**config.mk**
```make
export PLATFORM = asap7
export DESIGN_NAME = ps2_key_fifo
export DESIGN_NICKNAME = d
export VERILOG_FILES = /design/src/rtl/cpu_io_pkg.sv /design/src/rtl/key_fifo.sv /design/src/rtl/ps2_key_fifo.sv
export SDC_FILE = /design/constraint.sdc
export NUM_CORES = 1
export LEC_CHECK = 0
export ABC_AREA = 0
export BUFFER_PORTS_ARGS = -buffer_cell BUFx4_ASAP7_75t_R
export CELL_PAD_IN_SITES_DETAIL_PLACEMENT = 0
export CELL_PAD_IN_SITES_GLOBAL_PLACEMENT = 1
export CORE_MARGIN = 0.5
export CORE_UTILIZATION = 35
export CORNER = TC
export DETAILED_ROUTE_END_ITERATION = 16
export PLACE_DENSITY = 0.75
export SETUP_SLACK_MARGIN = 10.0
export SYNTH_ARGS = -nofsm -noshare
export SYNTH_HDL_FRONTEND = slang
export SYNTH_SLANG_ARGS = --single-unit
```
**constraint.sdc**
```tcl
# times in ps, capacitances in fF
create_clock -name clk -period 325 [get_ports clk]
set_clock_uncertainty 10 [all_clocks]
set_input_delay 0 -clock clk [delete_from_list [all_inputs] [get_ports clk]]
set_output_delay 0 -clock clk [all_outputs]
set_load 2 [all_outputs]
```
**src/rtl/cpu_io_pkg.sv**
```systemverilog
`default_nettype none
// ============================================================================
// Module      : cpu_io_pkg
// Description : Shared types and constants for the PS/2 keypad front end:
//               frame FSM states, scan-code values, key-code values and the
//               make-code to key-code lookup.
// Revision    : 1.0 - initial release
// ============================================================================
package cpu_io_pkg;

  // Width of a mapped key code (0..17 fits in 5 bits).
  localparam int unsigned KEY_W = 5;

  // PS/2 frame receiver states.
  typedef enum logic [1:0] {
    ST_IDLE   = 2'd0,
    ST_DATA   = 2'd1,
    ST_PARITY = 2'd2,
    ST_STOP   = 2'd3
  } ps2_state_e;

  // Prefix bytes.
  localparam logic [7:0] SC_BREAK  = 8'hF0;
  localparam logic [7:0] SC_EXTEND = 8'hE0;

  // Make codes for the digit keys 0..9.
  localparam logic [7:0] SC_0 = 8'h45;
  localparam logic [7:0] SC_1 = 8'h16;
  localparam logic [7:0] SC_2 = 8'h1E;
  localparam logic [7:0] SC_3 = 8'h26;
  localparam logic [7:0] SC_4 = 8'h25;
  localparam logic [7:0] SC_5 = 8'h2E;
  localparam logic [7:0] SC_6 = 8'h36;
  localparam logic [7:0] SC_7 = 8'h3D;
  localparam logic [7:0] SC_8 = 8'h3E;
  localparam logic [7:0] SC_9 = 8'h46;

  // Make codes for the hex letter keys A..F.
  localparam logic [7:0] SC_A = 8'h1C;
  localparam logic [7:0] SC_B = 8'h32;
  localparam logic [7:0] SC_C = 8'h21;
  localparam logic [7:0] SC_D = 8'h23;
  localparam logic [7:0] SC_E = 8'h24;
  localparam logic [7:0] SC_F = 8'h2B;

  // Control keys.
  localparam logic [7:0] SC_ENTER = 8'h5A;
  localparam logic [7:0] SC_BKSP  = 8'h66;

  localparam logic [KEY_W-1:0] KEY_ENTER = 5'd16;
  localparam logic [KEY_W-1:0] KEY_BKSP  = 5'd17;

  // Result of a scan-code lookup: hit=0 means the byte is not a mapped key.
  typedef struct packed {
    logic             hit;
    logic [KEY_W-1:0] code;
  } key_map_t;

  // Translate a make code into the CPU-facing key code.
  function automatic key_map_t map_scan(input logic [7:0] sc);
    key_map_t m;
    m.hit  = 1'b1;
    m.code = '0;
    case (sc)
      SC_0:     m.code = 5'd0;
      SC_1:     m.code = 5'd1;
      SC_2:     m.code = 5'd2;
      SC_3:     m.code = 5'd3;
      SC_4:     m.code = 5'd4;
      SC_5:     m.code = 5'd5;
      SC_6:     m.code = 5'd6;
      SC_7:     m.code = 5'd7;
      SC_8:     m.code = 5'd8;
      SC_9:     m.code = 5'd9;
      SC_A:     m.code = 5'd10;
      SC_B:     m.code = 5'd11;
      SC_C:     m.code = 5'd12;
      SC_D:     m.code = 5'd13;
      SC_E:     m.code = 5'd14;
      SC_F:     m.code = 5'd15;
      SC_ENTER: m.code = KEY_ENTER;
      SC_BKSP:  m.code = KEY_BKSP;
      default: begin
        m.hit  = 1'b0;
        m.code = '0;
      end
    endcase
    return m;
  endfunction

endpackage : cpu_io_pkg
`default_nettype wire

```
**src/rtl/key_fifo.sv**
```systemverilog
`default_nettype none
// ============================================================================
// Module      : key_fifo
// Description : Small first-word-fall-through FIFO for decoded key codes.
//               A push while full is accepted only if a pop happens in the
//               same cycle; otherwise the new entry is dropped (the caller
//               flags the drop). Output reads 0 when empty.
// Revision    : 1.0 - initial release
// ============================================================================
module key_fifo
  import cpu_io_pkg::*;
#(
  parameter int unsigned DEPTH = 8   // power of two, 2..16
) (
  input  logic             clk,
  input  logic             rstn,
  input  logic             push,
  input  logic             pop,
  input  logic [KEY_W-1:0] din,
  output logic [KEY_W-1:0] dout,
  output logic [4:0]       count,
  output logic             full,
  output logic             empty
);

  localparam int unsigned PTR_W = $clog2(DEPTH);

  logic [KEY_W-1:0] mem_q [DEPTH];
  logic [PTR_W-1:0] wr_ptr_q;
  logic [PTR_W-1:0] rd_ptr_q;
  logic [4:0]       count_q;

  logic w_do_push;
  logic w_do_pop;

  assign full  = (count_q == 5'(DEPTH));
  assign empty = (count_q == 5'd0);

  // Pops on an empty FIFO are ignored; a full FIFO takes a push only when
  // the head is leaving in the same cycle.
  assign w_do_pop  = pop & ~empty;
  assign w_do_push = push & (~full | w_do_pop);

  assign dout  = empty ? '0 : mem_q[rd_ptr_q];
  assign count = count_q;

  // Storage array; contents are don't-care until written, so no reset.
  always_ff @(posedge clk) begin
    if (w_do_push) begin
      mem_q[wr_ptr_q] <= din;
    end
  end

  // Pointers wrap naturally because DEPTH is a power of two.
  always_ff @(posedge clk or negedge rstn) begin
    if (!rstn) begin
      wr_ptr_q <= '0;
      rd_ptr_q <= '0;
      count_q  <= '0;
    end else begin
      if (w_do_push) wr_ptr_q <= wr_ptr_q + PTR_W'(1);
      if (w_do_pop)  rd_ptr_q <= rd_ptr_q + PTR_W'(1);
      case ({w_do_push, w_do_pop})
        2'b10:   count_q <= count_q + 5'd1;
        2'b01:   count_q <= count_q - 5'd1;
        default: count_q <= count_q;
      endcase
    end
  end

endmodule : key_fifo
`default_nettype wire

```
**src/rtl/ps2_key_fifo.sv**
```systemverilog
`default_nettype none
// ============================================================================
// Module      : ps2_key_fifo
// Description : PS/2 keyboard receiver for a hex keypad. Synchronises the raw
//               PS/2 lines, decodes 11-bit frames, filters break/extended
//               prefixes, maps make codes to key codes 0..17 and queues them
//               in a FIFO read by the CPU. Sticky overflow on dropped keys.
// Revision    : 1.0 - initial release
// ============================================================================
module ps2_key_fifo
  import cpu_io_pkg::*;
#(
  parameter int unsigned DEPTH       = 8,
  parameter int unsigned TIMEOUT_CYC = 20000
) (
  input  logic             clk,
  input  logic             rstn,
  input  logic             ps2_clk,
  input  logic             ps2_data,
  input  logic             pop,
  input  logic             clr_ovf,
  output logic             key_valid,
  output logic [KEY_W-1:0] key_code,
  output logic [4:0]       count,
  output logic             overflow
);

  localparam int unsigned TMO_W = $clog2(TIMEOUT_CYC + 1);

  // Synchroniser and edge-detect flops (idle-high line).
  logic [1:0] clk_sync_q;
  logic [1:0] dat_sync_q;
  logic       clk_prev_q;

  // Frame receiver state.
  ps2_state_e       state_q,   state_d;
  logic [2:0]       bit_cnt_q, bit_cnt_d;
  logic [7:0]       shift_q,   shift_d;
  logic             par_ok_q,  par_ok_d;
  logic [TMO_W-1:0] tmo_q,     tmo_d;
  logic             brk_q,     brk_d;
  logic             push_q,    push_d;
  logic [KEY_W-1:0] code_q,    code_d;
  logic             ovf_q;

  logic             w_fall;
  logic             w_data;
  key_map_t         w_map;
  logic             w_full;
  logic             w_empty;
  logic             w_drop;

  assign w_fall = clk_prev_q & ~clk_sync_q[1];
  assign w_data = dat_sync_q[1];
  assign w_map  = map_scan(shift_q);

  // Two-flop synchronisers plus one delay stage for falling-edge detection.
  always_ff @(posedge clk or negedge rstn) begin
    if (!rstn) begin
      clk_sync_q <= 2'b11;
      dat_sync_q <= 2'b11;
      clk_prev_q <= 1'b1;
    end else begin
      clk_sync_q <= {clk_sync_q[0], ps2_clk};
      dat_sync_q <= {dat_sync_q[0], ps2_data};
      clk_prev_q <= clk_sync_q[1];
    end
  end

  // Frame receiver registers.
  always_ff @(posedge clk or negedge rstn) begin
    if (!rstn) begin
      state_q   <= ST_IDLE;
      bit_cnt_q <= '0;
      shift_q   <= '0;
      par_ok_q  <= 1'b0;
      tmo_q     <= '0;
      brk_q     <= 1'b0;
      push_q    <= 1'b0;
      code_q    <= '0;
    end else begin
      state_q   <= state_d;
      bit_cnt_q <= bit_cnt_d;
      shift_q   <= shift_d;
      par_ok_q  <= par_ok_d;
      tmo_q     <= tmo_d;
      brk_q     <= brk_d;
      push_q    <= push_d;
      code_q    <= code_d;
    end
  end

  // Frame decode, prefix filtering, key mapping and stall timeout.
  always_comb begin
    state_d   = state_q;
    bit_cnt_d = bit_cnt_q;
    shift_d   = shift_q;
    par_ok_d  = par_ok_q;
    brk_d     = brk_q;
    push_d    = 1'b0;
    code_d    = code_q;

    if ((state_q == ST_IDLE) || w_fall) begin
      tmo_d = '0;
    end else begin
      tmo_d = tmo_q + TMO_W'(1);
    end

    if (w_fall) begin
      case (state_q)
        ST_IDLE: begin
          // A high bit while idle is line noise, not a start bit.
          if (!w_data) begin
            state_d   = ST_DATA;
            bit_cnt_d = '0;
            shift_d   = '0;
          end
        end
        ST_DATA: begin
          shift_d   = {w_data, shift_q[7:1]};
          bit_cnt_d = bit_cnt_q + 3'd1;
          if (bit_cnt_q == 3'd7) begin
            state_d = ST_PARITY;
          end
        end
        ST_PARITY: begin
          par_ok_d = ^{shift_q, w_data};
          state_d  = ST_STOP;
        end
        ST_STOP: begin
          state_d = ST_IDLE;
          if (par_ok_q && w_data) begin
            if (shift_q == SC_BREAK) begin
              brk_d = 1'b1;
            end else if (shift_q == SC_EXTEND) begin
              // Extended prefix carries no key and leaves the break state alone.
              brk_d = brk_q;
            end else if (brk_q) begin
              // Byte following a break prefix is a key release: drop it.
              brk_d = 1'b0;
            end else if (w_map.hit) begin
              push_d = 1'b1;
              code_d = w_map.code;
            end
          end
        end
        default: state_d = ST_IDLE;
      endcase
    end else if ((state_q != ST_IDLE) && (tmo_q == TMO_W'(TIMEOUT_CYC))) begin
      // Keyboard stalled mid-frame: abandon the partial byte.
      state_d = ST_IDLE;
      tmo_d   = '0;
    end
  end

  // A full FIFO only refuses the push when no pop frees a slot this cycle.
  assign w_drop = push_q & w_full & ~pop;

  // Sticky overflow; a drop in the same cycle as a clear keeps it set.
  always_ff @(posedge clk or negedge rstn) begin
    if (!rstn) begin
      ovf_q <= 1'b0;
    end else if (w_drop) begin
      ovf_q <= 1'b1;
    end else if (clr_ovf) begin
      ovf_q <= 1'b0;
    end
  end

  key_fifo #(
    .DEPTH (DEPTH)
  ) u_fifo (
    .clk   (clk),
    .rstn  (rstn),
    .push  (push_q),
    .pop   (pop),
    .din   (code_q),
    .dout  (key_code),
    .count (count),
    .full  (w_full),
    .empty (w_empty)
  );

  assign key_valid = ~w_empty;
  assign overflow  = ovf_q;

endmodule : ps2_key_fifo
`default_nettype wire
```
==> Word-level counts from Yosys, hierarchy flattened <==
Memories as Yosys holds them, arrays and structs flattened.
Cells that the tools add are included.
{ "totals": {"register_bits": 53, "ramBits": 40, "input_bits": 6, "output_inout_bits": 12, "word_cells": 113, "mem_count": 1} }
{ "classes": {"n_addsub": 6, "eq_ne": 32, "mux": 29, "n_bitwise": 13, "reduce_logical": 17} }
{ "memory_table": {"columns": ["name", "words", "width", "read_ports", "rd_clocked_by_memory_dff", "wr", "line_no", "rtl"], "rows": [
  ["u_fifo.mem_q", 8, 5, 1, 0, 1, "key_fifo.sv:28", "logic [KEY_W-1:0] mem_q [DEPTH];"]
]} }
{ "ops": {"columns": ["operator", "n"], "rows": [
  ["equality test 8 x 6 -> 1 bit, second input constant", 11],
  ["one-hot mux 5 bit (17 select lines)", 1],
  ["two-way mux 15 bit", 3],
  ["equality test 8 x 7 -> 1 bit, second input constant", 4],
  ["equality test 8 x 5 -> 1 bit, second input constant", 3],
  ["OR reduction 18 bit", 1],
  ["equality test 8 bit, second input constant", 2],
  ["one-hot mux 8 bit (2 select lines)", 1],
  ["adder 15 x 1 -> 15 bit, second input constant", 1],
  ["equality test 15 bit, second input constant", 1],
  ["two-way mux 1 bit", 14],
  ["one-hot mux 5 bit (2 select lines)", 1],
  ["nonzero test 2 bit", 5],
  ["adder 3 x 1 -> 3 bit, second input constant", 3],
  ["XOR reduction 9 bit", 1],
  ["two-way mux 2 bit", 4],
  ["two-way mux 8 bit", 1],
  ["one-hot mux 2 bit (4 select lines)", 1],
  ["NOT 1 bit", 7],
  ["AND reduction 7 bit", 1],
  ["equality test 2 bit, second input constant", 3],
  ["inequality test 3 bit, second input constant", 2],
  ["one-hot mux 3 bit (2 select lines)", 1],
  ["AND reduction 3 bit", 2],
  ["16 further kinds", 23]
]} }

==> Depth between registers and ports, before layout <==
Gate-level depths: netlist of run 1.
{ "depth": {"word_depth": 10, "depth_mapped": 10, "mapped_depth_nobuf": 9} }

==> Cells and area by module <==
From an unflattened synthesis of run 1, not the netlist that was laid out.
{ "unflattened": {"cells_unflattened": 544, "hier_area_um2": 72.040} }
{ "by_module_without_submodules": {"columns": ["mod", "instances", "cells_per_inst", "area_each_um2", "seq_area_each_um2"], "rows": [
  ["key_fifo", 1, 309, 38.593, 15.834],
  ["ps2_key_fifo", 1, 235, 33.447, 15.921]
]} }

==> Least setup slack after synthesis of run 1 <==
No wires, ideal clock.
{ "synth_timing": {"path_kind": "flip-flop to flip-flop", "from": "reg u_fifo.count_q[2], in the netlist u_fifo.count[2]", "to": "reg u_fifo.count_q[3], in the netlist u_fifo.count[3]", "setup_ps": 19.0, "t_arrival_ps": 346.4, "t_required_ps": 296.0, "slack_ps": -50.4, "path_stages_with_launch": 11, "path_buffers": 1, "synth_period_minus_slack_ps": 375.4, "cell_sequence": "DFFASRHQNx1 > AND4x1 > NAND2x1 > AND3x1 > BUFx6f > FAx1 > INVx1 > FAx1 > NOR2x1 > AO22x1 > XNOR2x2"} }
{ "synth_via": {"elab_chain_len": 7, "elab_cells_between_ends": 13, "cone_classes": "add/sub (2); eq/ne (3); mux (1); bitwise (5); reduce/logical (2)"} }
{ "synth_lines": {"columns": ["element", "line_no", "rtl"], "rows": [
  ["start: declaration", "key_fifo.sv:31", "logic [4:0] count_q;"],
  ["start signal: assignment", "key_fifo.sv:64", "2'b10: count_q <= count_q + 5'd1;"],
  ["start signal: assignment", "key_fifo.sv:65", "2'b01: count_q <= count_q - 5'd1;"],
  ["start signal: assignment", "key_fifo.sv:66", "default: count_q <= count_q;"],
  ["logical NOT 5 bit *", "key_fifo.sv:37", "assign empty = (count_q == 5'd0);"],
  ["NOT 1 bit *", null, null],
  ["via key_valid", "ps2_key_fifo.sv:22", "output logic key_valid,"],
  ["AND 1 bit *", "key_fifo.sv:41", "assign w_do_pop = pop & ~empty;"],
  ["OR 1 bit", "key_fifo.sv:42", "assign w_do_push = push & (~full | w_do_pop);"],
  ["AND 1 bit", "key_fifo.sv:42", null],
  ["equality test 2 x 1 -> 1 bit / equality test 2 bit (equally long branches)", "key_fifo.sv:63", "case ({w_do_push, w_do_pop})"],
  ["one-hot mux 5 bit (2 select lines) / nonzero test 2 bit (equally long branches)", null, null]
]} }
Mark *: on every way through the listed nets, which the timed path passes. The rest lies on a longest branch.
A chain may end at the register's enable or synchronous reset.

==> Worst setup path in the final report of run 1 <==
{ "layout_timing": {"from": "reg u_fifo.count_q[2], in the netlist u_fifo.count[2]", "to": "reg u_fifo.count_q[3], in the netlist u_fifo.count[3]"} }
{ "layout_via": {"elab_chain_len": 7, "elab_cells_between_ends": 13, "cone_classes": "add/sub (2); eq/ne (3); mux (1); bitwise (5); reduce/logical (2)"} }
{ "layout_lines": {"columns": ["element", "line_no"], "rows": [
  ["logical NOT 5 bit", "key_fifo.sv:37"],
  ["NOT 1 bit", "key_fifo.sv:41"],
  ["AND 1 bit", "key_fifo.sv:41"],
  ["OR 1 bit", "key_fifo.sv:42"],
  ["AND 1 bit", "key_fifo.sv:42"],
  ["equality test 2 x 1 -> 1 bit / equality test 2 bit (equally long branches)", "key_fifo.sv:63"],
  ["one-hot mux 5 bit (2 select lines) / nonzero test 2 bit (equally long branches)", null]
]} }
Several ways; a longest one is shown, not always the timed one.

==> results of run 1 <==
[layout make-up]
class | count | area [µm²] | share of cell area, %
timing repair buffer | 77 | 7.902 | 9.210
multi-input combinational | 339 | 35.90 | 41.84
clock buffer | 14 | 1.691 | 1.971
clock inverter | 2 | 0.1895 | 0.2209
tap | 106 | 3.091 | 3.602
sequential | 93 | 31.76 | 37.01
inverter | 65 | 2.960 | 3.449
tie | 53 | 2.318 | 2.702
[where the power goes]
part	total, W	switching (W)	leakage (nW)	internal (W)
Sequential	0.000368	0.0000315	16.9	0.000337
Clock	0.000214	0.000115	2.36	0.0000986
Combinational	0.000579	0.000266	55.0	0.000313
Total	0.00116	0.000413	74.2	0.000748
[timing repair]
action                     in CTS  in global routing
setup buffers                   3                  5
pin swaps                       4                 22
resized for setup               2                 27
gates cloned                    0                  4
setup endpoints to repair       4                 22
hold endpoints to repair       63                  0
hold buffers                   18                  0
[registers in the layout, summed over array words and instances (netlist names)]
name and flops:
shift_q 8, overflow 1, clk_sync_q 2, brk_q 1, u_fifo.mem_q 40, push_q 1
u_fifo.rd_ptr_q 3, code_q 5, u_fifo.wr_ptr_q 3, clk_prev_q 1, u_fifo.count 5, state_q 2
dat_sync_q 2, bit_cnt_q 3, par_ok_q 1, tmo_q 15
[layer usage]
layer,share of wire [%],vias up,routed length (µm),track usage [%]
M1,-,1948,-,-
M2,41,2730,546,14.82
M3,51,166,676,13.82
M4,5.5,29,72,1.779
M5,1.9,0,25,1.863
M6,0,0,0,0
M7,0,-,0,0
[per-stage QoR]
stage | instance area, µm² | hold slack, ps | setup WS [ps] | power, W | util [%]
6_report | 85.80 | 3.650 | 8.816 | 0.001161 | 41.74
2_1_floorplan | 75.10 | -36.67 | -37.09 | 0.0007640 | -
4_1_cts | 83.73 | 0.8252 | 7.002 | 0.001098 | 40.74
3_3_place_gp | 80.18 | 2.547 | 7.404 | 0.0008762 | 39.01
5_1_grt | 85.80 | 1.209 | -3.236 | 0.001201 | 41.74
3_5_place_dp | 80.18 | 2.593 | 2.001 | 0.0008806 | 39.01
[synthesized netlist by cell type, types with 3 or more instances]
cell type,count
AND3x1_ASAP7_75t_R,30
OR4x1_ASAP7_75t_R,9
OA21x2_ASAP7_75t_R,51
NAND2x1_ASAP7_75t_R,76
BUFx3_ASAP7_75t_R,3
AO21x1_ASAP7_75t_R,11
AOI21x1_ASAP7_75t_R,4
BUFx6f_ASAP7_75t_R,6
AO211x2_ASAP7_75t_R,3
INVx1_ASAP7_75t_R,62
NOR2x1_ASAP7_75t_R,6
AND3x2_ASAP7_75t_R,3
BUFx2_ASAP7_75t_R,15
OR3x1_ASAP7_75t_R,29
AND4x1_ASAP7_75t_R,9
XNOR2x2_ASAP7_75t_R,14
OA211x2_ASAP7_75t_R,22
DFFASRHQNx1_ASAP7_75t_R,53
OAI22x1_ASAP7_75t_R,8
AO32x1_ASAP7_75t_R,3
AND5x1_ASAP7_75t_R,7
AND2x2_ASAP7_75t_R,9
XOR2x2_ASAP7_75t_R,5
DFFHQNx1_ASAP7_75t_R,40
OAI21x1_ASAP7_75t_R,8
OR2x2_ASAP7_75t_R,14
AO22x1_ASAP7_75t_R,3
[worst paths after layout]
path                       slack (ps)                     endpoint  cells past startpoint                   startpoint
hold / removal                      4         overflow$_DFFE_PN0P_                      5                          pop
min in group asynchronous           4       shift_q[0]$_DFFE_PN0P_                      3                         rstn
setup reg to reg                    9  u_fifo.count[3]$_DFFE_PN0P_                      9  u_fifo.count[2]$_DFFE_PN0P_
max in group asynchronous         188      dat_sync_q[0]$_DFF_PN1_                      3                         rstn
setup / recovery                    9  u_fifo.count[3]$_DFFE_PN0P_                      9  u_fifo.count[2]$_DFFE_PN0P_
hold reg to reg                    36      clk_sync_q[1]$_DFF_PN1_                      1      clk_sync_q[0]$_DFF_PN1_
[worst max-delay path: cells and delay by family (launching register included)]
family / cells / cell delay [ps]
AND/OR/NAND/NOR: 4 / 92
XOR/XNOR: 1 / 29
flip-flops: 1 / 64
buffers and inverters: 1 / 21
AO/OA/AOI/OAI: 1 / 29
adder cells (fa/ha/maj): 2 / 59
[kinds of logic (layout without fill, tap and decap cells)]
logic type	after synthesis	after routing
AND/OR/NAND/NOR	199	199
AO/OA/AOI/OAI	119	119
flip-flops	93	93
buffers and inverters	91	158
XOR/XNOR	19	19
adder cells (fa/ha/maj)	2	2
other	1	53
==> metrics.md, run 1 <==
| Metric | Value |
|---|---|
| Result of the run | `completed` |
| Synth cell types | `44` |
| Placeable core region | `about 210 µm²` |
| Average cell area after synthesis | `about 0.14 µm²` |
| Vias | `between 4k and 5k` |
| Most repeated library cell on the critical path | `FAx1_ASAP7_75t_R` |
| Max-Cap Viols | `0` |
| Non-filler cells, final | `about 750` |
| First-pass DRT Iterations | `4` |
| Row Count | `53` |
| Final Critical Period | `316.2 ps` |
| RSZ-0062 raised after global routing | `yes` |
| Horizontal extent of the die | `about 15 µm` |
| Total length of routed wires | `~1300 µm` |
| Area growth syn-to-layout | `17.94%` |
| Yosys top cell area share | `roughly 28%` |
| Setup violations, final | `0` |
| Combinational family with the most area after synthesis | `simple AND/OR/NAND/NOR gates` |
| Residual overflow from global routing | `0` |
| Initial core utilization | `35.39%` |
| Die Height | `between 15 and 20 µm` |
| Achievable clock frequency | `~3200 MHz` |
| Worst Path Required | `approximately 370 ps` |
| Rel. slew slack | `between 10% and 20%` |
| Die Footprint | `237.7 µm²` |
| Series of cell instances along the critical path | `AND4x2 > NAND2x2 > AND3x2 > FAx1 > INVx1 > FAx1 > NOR2x1 > AO22x1 > XNOR2x2` |
| Synthesized-area fraction occupied by adder cells | `0.5611%` |
| TritonCTS Buffers | `9` |
| Hold Path Class | `primary input to flip-flop` |
| Library cell occupying the most area in the post-synthesis netlist | `DFFASRHQNx1_ASAP7_75t_R` |
| Highest fanout seen on the critical path | `2` |
| Simple-gate share of the synthesized area | `around a quarter` |
| Sort of element at the start of the critical path | `flip-flop` |
| Io pins | `18` |
| Detailed Place HPWL | `880 µm` |
| Leading cell type in the layout, fill and taps excluded | `NAND2x1_ASAP7_75t_R` |
| Cell at the slowest stage of the critical path | `DFFASRHQNx1_ASAP7_75t_R` |
| YS warnings | `1` |
| Highest cell delay on the worst timing path | `about 64 ps` |
| Number of inserted diodes | `0` |
| Routed wire length per instance | `approximately 1.8 µm` |
| Clock network latency to the later pin of the worst-skew pair | `67 ps` |
| Worst setup EP type | `flip-flop` |
| Detailed router's first-iteration violation count | `125` |
| Fill cell count | `slightly below 1k` |
| Instance count after placement with tap cells included | `between 700 and 800` |
| Cell area after synthesis | `around 73 µm²` |
| Setup TNS | `0 ps` |
| Most frequent cells in the layout | `NAND2x1_ASAP7_75t_R, INVx1_ASAP7_75t_R, DFFASRHQNx1_ASAP7_75t_R, TIEHIx1_ASAP7_75t_R, OA21x2_ASAP7_75t_R` |
| Compound-gate portion of the synthesized area | `a little under a fifth` |
| Total Routing Usage GR | `under 10%` |
| DRC Markers | `0` |
| Global-route wire length before repair | `2098 µm` |
| Number of buffers on the longest clock path | `2` |
| Maximum resistive drop on vdd | `~0.0049 V` |
| Number of synthesized register bits | `93` |
| Largest net degree at the start of global routing | `54` |
| Most area-consuming cells after synthesis | `DFFASRHQNx1_ASAP7_75t_R, DFFHQNx1_ASAP7_75t_R, NAND2x1_ASAP7_75t_R` |
| Number of global-route vias before repair | `between 4k and 5k` |
| Number of sinks handled by clock tree synthesis | `between 90 and 100` |
| Final critical-path share of the clock period | `97.29%` |
| Register area share after synthesis | `a little over two fifths` |
| Static Leak | `74.21 nW` |
| NumNets Final | `646` |
| Final estimated routing congestion in global placement | `0.5366` |
| Fraction of layout cells with a size suffix above 1 | `a little over a third` |
| CTS HTree Levels | `3` |
| Syn Inst Count | `around 520` |
| Final antenna-violating net count | `0` |
| Dominant register cell in the synthesized netlist | `DFFASRHQNx1_ASAP7_75t_R` |
| Port Buffers | `17` |
| Clock tree from TritonCTS | `done` |
| Power density over the cells | `between 10000 and 15000 mW/mm²` |
| Vias per Instance | `roughly 6.5` |
| Slew at the pin closest to its max-slew limit | `~260 ps` |
| Final Hold Violating Endpoints | `0` |
| CTS clk-pin slew, worst paths | `28 ps` |
| Root buf cell | `BUFx4_ASAP7_75t_R` |
| Asr flop ratio synth | `between 50% and 60%` |
| Data arrival time of the critical path | `~360 ps` |
| Xor/xnor cell area share of the yosys netlist | `under 10%` |
| Type of the setup path with the least slack | `flip-flop to flip-flop` |
| Pins Over Slew Limit | `0` |
Power figures use the tool's default switching activity.
==> inputs of run 2 (changes only) <==
--- a/config.mk
+++ b/config.mk
@@ -6,14 +6,14 @@
 export NUM_CORES = 1
 export LEC_CHECK = 0
 export ABC_AREA = 0
-export BUFFER_PORTS_ARGS = -buffer_cell BUFx4_ASAP7_75t_R
 export CELL_PAD_IN_SITES_DETAIL_PLACEMENT = 0
 export CELL_PAD_IN_SITES_GLOBAL_PLACEMENT = 1
 export CORE_MARGIN = 0.5
 export CORE_UTILIZATION = 35
 export CORNER = TC
 export DETAILED_ROUTE_END_ITERATION = 16
-export PLACE_DENSITY = 0.75
+export DONT_BUFFER_PORTS = 1
+export PLACE_DENSITY = 0.72
 export SETUP_SLACK_MARGIN = 10.0
 export SYNTH_ARGS = -nofsm -noshare
 export SYNTH_HDL_FRONTEND = slang
==> constraint.sdc (replaced) <==
# times in ps, capacitances in fF
create_clock -name clk -period 400 [get_ports clk]
set_clock_uncertainty 10 [all_clocks]
set_input_delay 0 -clock clk [delete_from_list [all_inputs] [get_ports clk]]
set_output_delay 0 -clock clk [all_outputs]
set_load 2 [all_outputs]
==> metrics.md, run 2 (synthesis results as in run 1) <==
| Metric | Value |
|---|---|
| Result of the run | `completed (unchanged)` |
| Detailed Place HPWL | `842.7 µm (was 880 µm)` |
| Proportion of power drawn by combinational gates | `41.7% (was 49.9%)` |
| Max-Cap Viols | `0 (unchanged)` |
| Clock tree from TritonCTS | `done (unchanged)` |
| Reg-to-Reg End | `u_fifo.count[3]$_DFFE_PN0P_ (unchanged)` |
| Highest fanout seen on the critical path | `5 (was 2)` |
| Initial core utilization | `35.39% (unchanged)` |
| Number of buffers on the longest clock path | `2 (unchanged)` |
| Area growth syn-to-layout | `9.660% (was 17.94%)` |
| First-pass DRT Iterations | `4 (unchanged)` |
| Internal power | `0.0004878 W (was 0.0007479 W)` |
| Fill cell count | `969 (was 974)` |
| Worst setup EP type | `flip-flop (unchanged)` |
| Placeable core region | `205.5 µm² (unchanged)` |
| Routed wire length per instance | `1.753 µm (was 1.762 µm)` |
| Residual overflow from global routing | `0 (unchanged)` |
| Final critical-path share of the clock period | `92.91% (was 97.29%)` |
| Min Hold Slack | `2.405 ps (was 3.650 ps)` |
| Die Height | `15.42 µm (unchanged)` |
| Port Buffers | `0 (was 17)` |
| Total Routing Usage GR | `6.687% (was 6.642%)` |
| Row Count | `53 (unchanged)` |
| Number of inserted diodes | `0 (unchanged)` |
| Io pins | `18 (unchanged)` |
| NumNets Final | `606 (was 646)` |
| RSZ-0062 raised after global routing | `no (was yes)` |
| Final estimated routing congestion in global placement | `0.5459 (was 0.5366)` |
| Worst Path Required | `440 ps (was 369 ps)` |
| Setup TNS | `0 ps (unchanged)` |
| Pins Over Slew Limit | `0 (unchanged)` |
| Rel. slew slack | `23.00% (was 18.48%)` |
| TritonCTS Buffers | `9 (unchanged)` |
| Register-to-register setup slack | `28 ps (was 9 ps)` |
| Die Footprint | `237.7 µm² (unchanged)` |
| Leading cell type in the layout, fill and taps excluded | `NAND2x1_ASAP7_75t_R (unchanged)` |
| CTS clk-pin slew, worst paths | `29 ps (was 28 ps)` |
| Final antenna-violating net count | `0 (unchanged)` |
| Hold Path Class | `primary input to asynchronous set/reset pin (was primary input to flip-flop)` |
| Setup violations, final | `0 (unchanged)` |
| Sort of element at the start of the critical path | `flip-flop (unchanged)` |
| Resize count post-CTS | `0 (was 2)` |
| Vias per Instance | `6.636 (was 6.506)` |
| Number of global-route vias before repair | `4355 (was 4579)` |
| Part of the power in registers | `39.9% (was 31.7%)` |
| Clock network fraction of total power | `18.4% (about the same)` |
| Detail Route M3 WL | `639 µm (was 676 µm)` |
| Root buf cell | `BUFx4_ASAP7_75t_R (unchanged)` |
| Type of the setup path with the least slack | `flip-flop to flip-flop (unchanged)` |
| Largest net degree at the start of global routing | `49 (was 54)` |
| Clock network latency to the later pin of the worst-skew pair | `67 ps (about the same)` |
| Final Critical Period | `371.6 ps (was 316.2 ps)` |
| Fraction of layout cells with a size suffix above 1 | `30.35% (was 36.39%)` |
| Number of sinks handled by clock tree synthesis | `93 (unchanged)` |
| Wire length on M4 | `61 µm (was 72 µm)` |
| Final Hold Violating Endpoints | `0 (unchanged)` |
| Total length of routed wires | `1243 µm (was 1320 µm)` |
| Start of the worst register-to-register path | `u_fifo.count[1]$_DFFE_PN0P_ (was u_fifo.count[2]$_DFFE_PN0P_)` |
| Data arrival time of the critical path | `411 ps (was 360 ps)` |
| Largest registers | `u_fifo.mem_q x40, tmo_q x15, shift_q x8 (unchanged)` |
| Max reg flops | `40 (unchanged)` |
| Detailed router's first-iteration violation count | `137 (was 125)` |
| DRC Markers | `0 (unchanged)` |
| Reg with most FFs | `u_fifo.mem_q (unchanged)` |
| Maximum resistive drop on vdd | `0.002902 V (was 0.004941 V)` |
| Global-route wire length before repair | `2100 µm (was 2098 µm)` |
| Power density over the cells | `9895 mW/mm² (was 13530 mW/mm²)` |
| Achievable clock frequency | `2691 MHz (was 3163 MHz)` |
| DRT M2 WL | `524 µm (was 546 µm)` |
| Number of cells on the worst reg-to-reg path | `9 (unchanged)` |
| CTS HTree Levels | `3 (unchanged)` |
| Switching power summed over all nets | `0.0003016 W (was 0.0004132 W)` |
| Vias | `4705 (was 4873)` |
| Static Leak | `63.59 nW (was 74.21 nW)` |
| Most frequent cells in the layout | `NAND2x1_ASAP7_75t_R, INVx1_ASAP7_75t_R, DFFASRHQNx1_ASAP7_75t_R, TIEHIx1_ASAP7_75t_R, OA21x2_ASAP7_75t_R (unchanged)` |
| Slew at the pin closest to its max-slew limit | `246.4 ps (was 260.9 ps)` |
| Net switching share of the total power | `38.21% (was 35.58%)` |
| Horizontal extent of the die | `15.42 µm (unchanged)` |
run 2: layer usage:
layer	GRT usage [%]	share of wire (%)
M7	0	0
M5	1.405	1.4
M2	15.65	42
M6	0	0
M4	1.894	4.9
M3	13.59	51
run 2: power groups by stage:
stage	sequential [W]	combinational, W	clock (W)
detailed placement	0.000325	0.000316	0
CTS	0.000316	0.000327	0.000148
global placement	0.000324	0.000314	0
finish	0.000315	0.000329	0.000145
floorplan	0.000313	0.000307	0
global route	0.000318	0.000345	0.000157
run 2: worst max-delay path by stage:
stage | from | end | slack [ps] | cells after the start
5_1_grt | u_fifo.count[1]$_DFFE_PN0P_ | u_fifo.count[3]$_DFFE_PN0P_ | 12 | 9
3_5_place_dp | u_fifo.count[2]$_DFFE_PN0P_ | u_fifo.count[3]$_DFFE_PN0P_ | 26 | 9
6_report | u_fifo.count[1]$_DFFE_PN0P_ | u_fifo.count[3]$_DFFE_PN0P_ | 28 | 9
3_3_place_gp | u_fifo.count[2]$_DFFE_PN0P_ | u_fifo.count[3]$_DFFE_PN0P_ | 37 | 9
2_1_floorplan | u_fifo.count[2]$_DFFE_PN0P_ | u_fifo.count[3]$_DFFE_PN0P_ | 25 | 10
4_1_cts | u_fifo.count[2]$_DFFE_PN0P_ | u_fifo.count[3]$_DFFE_PN0P_ | 20 | 9
run 2: critical path: stages, from the launching register on:
cell	delay (ps)
DFFASRHQNx1_ASAP7_75t_R	69
AND4x1_ASAP7_75t_R	48
NAND2x1_ASAP7_75t_R	16
AND3x1_ASAP7_75t_R	37
FAx1_ASAP7_75t_R	41
INVx1_ASAP7_75t_R	21
FAx1_ASAP7_75t_R	32
NOR2x1_ASAP7_75t_R	19
AO22x1_ASAP7_75t_R	30
XNOR2x2_ASAP7_75t_R	29
run 2: final cells by class:
cell class | count | area, µm² | area share (%)
tie | 53 | 2.318 | 2.906
sequential | 93 | 31.76 | 39.80
timing repair buffer | 37 | 2.814 | 3.527
tap | 106 | 3.091 | 3.874
inverter | 65 | 2.945 | 3.692
multi-input combinational | 339 | 35.40 | 44.37
clock inverter | 4 | 0.3208 | 0.4020
clock buffer | 12 | 1.137 | 1.425
run 2: repair_timing:
item / in CTS / in global routing
setup buffers: 0 / 1
endpoints found under the setup margin: 0 / 1
endpoints found under the hold margin: 66 / 0
hold buffers: 29 / 0
run 2: per-stage QoR:
stage	power (W)	cells	worst slack (ps)	instance area, µm²	util [%]
floorplan	0.0006197	576	24.61	75.03	-
global placement	0.0006385	663	36.85	76.12	37.03
detailed placement	0.0006413	663	26.44	76.12	37.03
CTS	0.0007911	708	19.53	79.69	38.77
global route	0.0008199	709	11.56	79.78	38.81
finish	0.0007894	709	28.37	79.78	38.81
==> inputs of run 3 (changes only) <==
--- a/config.mk
+++ b/config.mk
@@ -13,7 +13,8 @@
 export CORNER = TC
 export DETAILED_ROUTE_END_ITERATION = 16
 export DONT_BUFFER_PORTS = 1
-export PLACE_DENSITY = 0.72
+export GPL_TIMING_DRIVEN = 0
+export PLACE_DENSITY_LB_ADDON = 0.1
 export SETUP_SLACK_MARGIN = 10.0
 export SYNTH_ARGS = -nofsm -noshare
 export SYNTH_HDL_FRONTEND = slang
==> metrics.md, run 3 (synthesis results as in run 1) <==
| Metric | Value |
|---|---|
| Reg-to-Reg End | `u_fifo.count[3]$_DFFE_PN0P_ (unchanged)` |
| Detailed Place HPWL | `943.1 µm (was 842.7 µm)` |
| RSZ-0062 raised after global routing | `no (unchanged)` |
| Data arrival time of the critical path | `419 ps (was 411 ps)` |
| Most frequent cells in the layout | `NAND2x1_ASAP7_75t_R, INVx1_ASAP7_75t_R, DFFASRHQNx1_ASAP7_75t_R, TIEHIx1_ASAP7_75t_R, OA21x2_ASAP7_75t_R (unchanged)` |
| Detail Route M3 WL | `699 µm (was 639 µm)` |
| Number of buffers on the longest clock path | `2 (unchanged)` |
| Final estimated routing congestion in global placement | `0.5460 (was 0.5459)` |
| Worst setup EP type | `flip-flop (unchanged)` |
| Clock network fraction of total power | `21.0% (was 18.4%)` |
| Port Buffers | `0 (unchanged)` |
| Internal power | `0.0005387 W (was 0.0004878 W)` |
| Start of the worst register-to-register path | `u_fifo.count[4]$_DFFE_PN0P_ (was u_fifo.count[1]$_DFFE_PN0P_)` |
| First-pass DRT Iterations | `2 (was 4)` |
| Leading cell type in the layout, fill and taps excluded | `NAND2x1_ASAP7_75t_R (unchanged)` |
| Worst slack at placement | `-4.467 ps (was 26.44 ps)` |
| Endpoint, Worst Hold | `u_fifo.rd_ptr_q[1]$_DFFE_PN0P_` |
| Largest net degree at the start of global routing | `49 (unchanged)` |
| Net switching share of the total power | `36.42% (was 38.21%)` |
| Routed wire length per instance | `1.855 µm (was 1.753 µm)` |
| Final antenna-violating net count | `0 (unchanged)` |
| Slew at the pin closest to its max-slew limit | `235.1 ps (was 246.4 ps)` |
| Row Count | `53 (unchanged)` |
| Detailed router's first-iteration violation count | `121 (was 137)` |
| Type of the setup path with the least slack | `flip-flop to flip-flop (unchanged)` |
| Highest fanout seen on the critical path | `8 (was 5)` |
| DRC Markers | `0 (unchanged)` |
| Max reg flops | `40 (unchanged)` |
| Switching power summed over all nets | `0.0003086 W (was 0.0003016 W)` |
| Io pins | `18 (unchanged)` |
| Total Routing Usage GR | `7.087% (was 6.687%)` |
| Source of the worst hold timing path | `pop` |
| Clock tree from TritonCTS | `done (unchanged)` |
| Area growth syn-to-layout | `13.75% (was 9.660%)` |
| Die Height | `15.42 µm (unchanged)` |
| Number of cells on the worst reg-to-reg path | `10 (was 9)` |
| Power density over the cells | `10240 mW/mm² (was 9895 mW/mm²)` |
| Number of global-route vias before repair | `4290 (was 4355)` |
| Vias per Instance | `6.546 (was 6.636)` |
| Area taken by multi-input logic gates | `35.47 µm² (was 35.40 µm²)` |
| Clock network latency to the later pin of the worst-skew pair | `66 ps (was 67 ps)` |
| Static Leak | `69.25 nW (was 63.59 nW)` |
| Vias | `4798 (was 4705)` |
| Max-Cap Viols | `0 (unchanged)` |
| Final critical-path share of the clock period | `93.95% (was 92.91%)` |
| Residual overflow from global routing | `0 (unchanged)` |
| Number of sinks handled by clock tree synthesis | `93 (unchanged)` |
| Setup violations, final | `0 (unchanged)` |
| Register-to-register setup slack | `24 ps (was 28 ps)` |
| Sequential standard cell area | `31.76 µm² (unchanged)` |
| Initial core utilization | `35.39% (unchanged)` |
| Largest registers | `u_fifo.mem_q x40, tmo_q x15, shift_q x8 (unchanged)` |
| Sort of element at the start of the critical path | `flip-flop (unchanged)` |
| Result of the run | `completed (unchanged)` |
| CTS HTree Levels | `3 (unchanged)` |
| DRT M2 WL | `585 µm (was 524 µm)` |
| Final cell utilization of the core | `40.26% (was 38.81%)` |
| Worst Path Required | `444 ps (was 440 ps)` |
| CTS clk-pin slew, worst paths | `29 ps (about the same)` |
| Fraction of layout cells with a size suffix above 1 | `33.17% (was 30.35%)` |
| Horizontal extent of the die | `15.42 µm (unchanged)` |
| Proportion of power drawn by combinational gates | `42.7% (was 41.7%)` |
| Total length of routed wires | `1360 µm (was 1243 µm)` |
| Wire length on M4 | `55 µm (was 61 µm)` |
| Placeable core region | `205.5 µm² (unchanged)` |
| NumNets Final | `630 (was 606)` |
| Die Footprint | `237.7 µm² (unchanged)` |
| Part of the power in registers | `36.3% (was 39.9%)` |
| Fill cell count | `1047 (was 969)` |
| Pins Over Slew Limit | `0 (unchanged)` |
| Final Critical Period | `375.8 ps (was 371.6 ps)` |
| TritonCTS Buffers | `9 (unchanged)` |
| Reg with most FFs | `u_fifo.mem_q (unchanged)` |
| Hold Path Class | `primary input to flip-flop (was primary input to asynchronous set/reset pin)` |
| Achievable clock frequency | `2661 MHz (was 2691 MHz)` |
| Global-route wire length before repair | `2165 µm (was 2100 µm)` |
| Number of inserted diodes | `0 (unchanged)` |
| Number of cells on the worst hold path | `5` |
| Worst setup slack after layout | `24.20 ps (was 28.37 ps)` |
| Maximum resistive drop on vdd | `0.003644 V (was 0.002902 V)` |
| Final Hold Violating Endpoints | `0 (unchanged)` |
| Rel. slew slack | `26.54% (was 23.00%)` |
| Root buf cell | `BUFx4_ASAP7_75t_R (unchanged)` |
| Uppermost signal routing layer after detailed routing | `M5 (unchanged)` |
## run 3: worst max-delay path by stage
stage,startpoint,end,slack (ps),depth (start not counted)
floorplan,u_fifo.count[2]$_DFFE_PN0P_,u_fifo.count[3]$_DFFE_PN0P_,25,10
global placement,u_fifo.count[2]$_DFFE_PN0P_,u_fifo.count[3]$_DFFE_PN0P_,-3,10
detailed placement,u_fifo.count[2]$_DFFE_PN0P_,u_fifo.count[3]$_DFFE_PN0P_,-4,10
CTS,u_fifo.count[4]$_DFFE_PN0P_,u_fifo.count[3]$_DFFE_PN0P_,17,10
global route,u_fifo.count[4]$_DFFE_PN0P_,u_fifo.count[3]$_DFFE_PN0P_,10,10
finish,u_fifo.count[4]$_DFFE_PN0P_,u_fifo.count[3]$_DFFE_PN0P_,24,10
## run 3: worst max-delay path: stages, from the launching register on
cell and delay (ps):
DFFASRHQNx1_ASAP7_75t_R 71, AND4x2_ASAP7_75t_R 50, NAND2x2_ASAP7_75t_R 24, AND3x1_ASAP7_75t_R 25, BUFx6f_ASAP7_75t_R 20, FAx1_ASAP7_75t_R 27
INVx1_ASAP7_75t_R 22, FAx1_ASAP7_75t_R 33, NOR2x1_ASAP7_75t_R 18, AO22x1_ASAP7_75t_R 30, XNOR2x2_ASAP7_75t_R 29
## run 3: final cells by class
| cell class | instances | area share [%] |
|---|---|---|
| Multi-Input combinational cell | 339 | 42.86 |
| Sequential cell | 93 | 38.37 |
| Tap cell | 106 | 3.735 |
| Inverter | 65 | 3.559 |
| Timing Repair Buffer | 35 | 3.171 |
| Buffer | 26 | 3.154 |
| Tie cell | 53 | 2.801 |
| Clock buffer | 14 | 2.149 |
| Clock inverter | 2 | 0.1938 |
## run 3: what timing repair did
action | in CTS | in global routing
setup endpoints to repair | 1 | 1
cloned | 0 | 0
gates resized for setup | 2 | 0
endpoints found under the hold margin | 66 | 0
hold buffers | 30 | 0
setup buffers | 1 | 4
pin swaps | 0 | 3
## run 3: power groups by stage
stage	combinational, W	sequential (W)	clock, W
floorplan	0.000307	0.000313	0
global placement	0.000339	0.000317	0
detailed placement	0.000340	0.000318	0
CTS	0.000355	0.000308	0.000182
global route	0.000379	0.000311	0.000190
finish	0.000362	0.000308	0.000178
## run 3: metrics by stage
step           hold slack, ps  cells  total power [W]  instance area [µm²]  setup TNS, ps
6_report                5.036    733        0.0008474                82.76              0
5_1_grt                 1.060    733        0.0008798                82.76              0
4_1_cts                 1.702    729        0.0008456                82.41              0
3_5_place_dp           -30.15    682        0.0006582                78.12         -4.467
3_3_place_gp           -30.09    682        0.0006566                78.12         -3.211
2_1_floorplan          -36.67    576        0.0006197                75.03              0
## run 3: per-layer routing
layer | track usage [%] | vias up
M4 | 1.714 | 16
M6 | 0 | 0
M3 | 14.50 | 150
M5 | 1.609 | 0
M2 | 16.61 | 2716
M7 | 0 | -
M1 | - | 1916
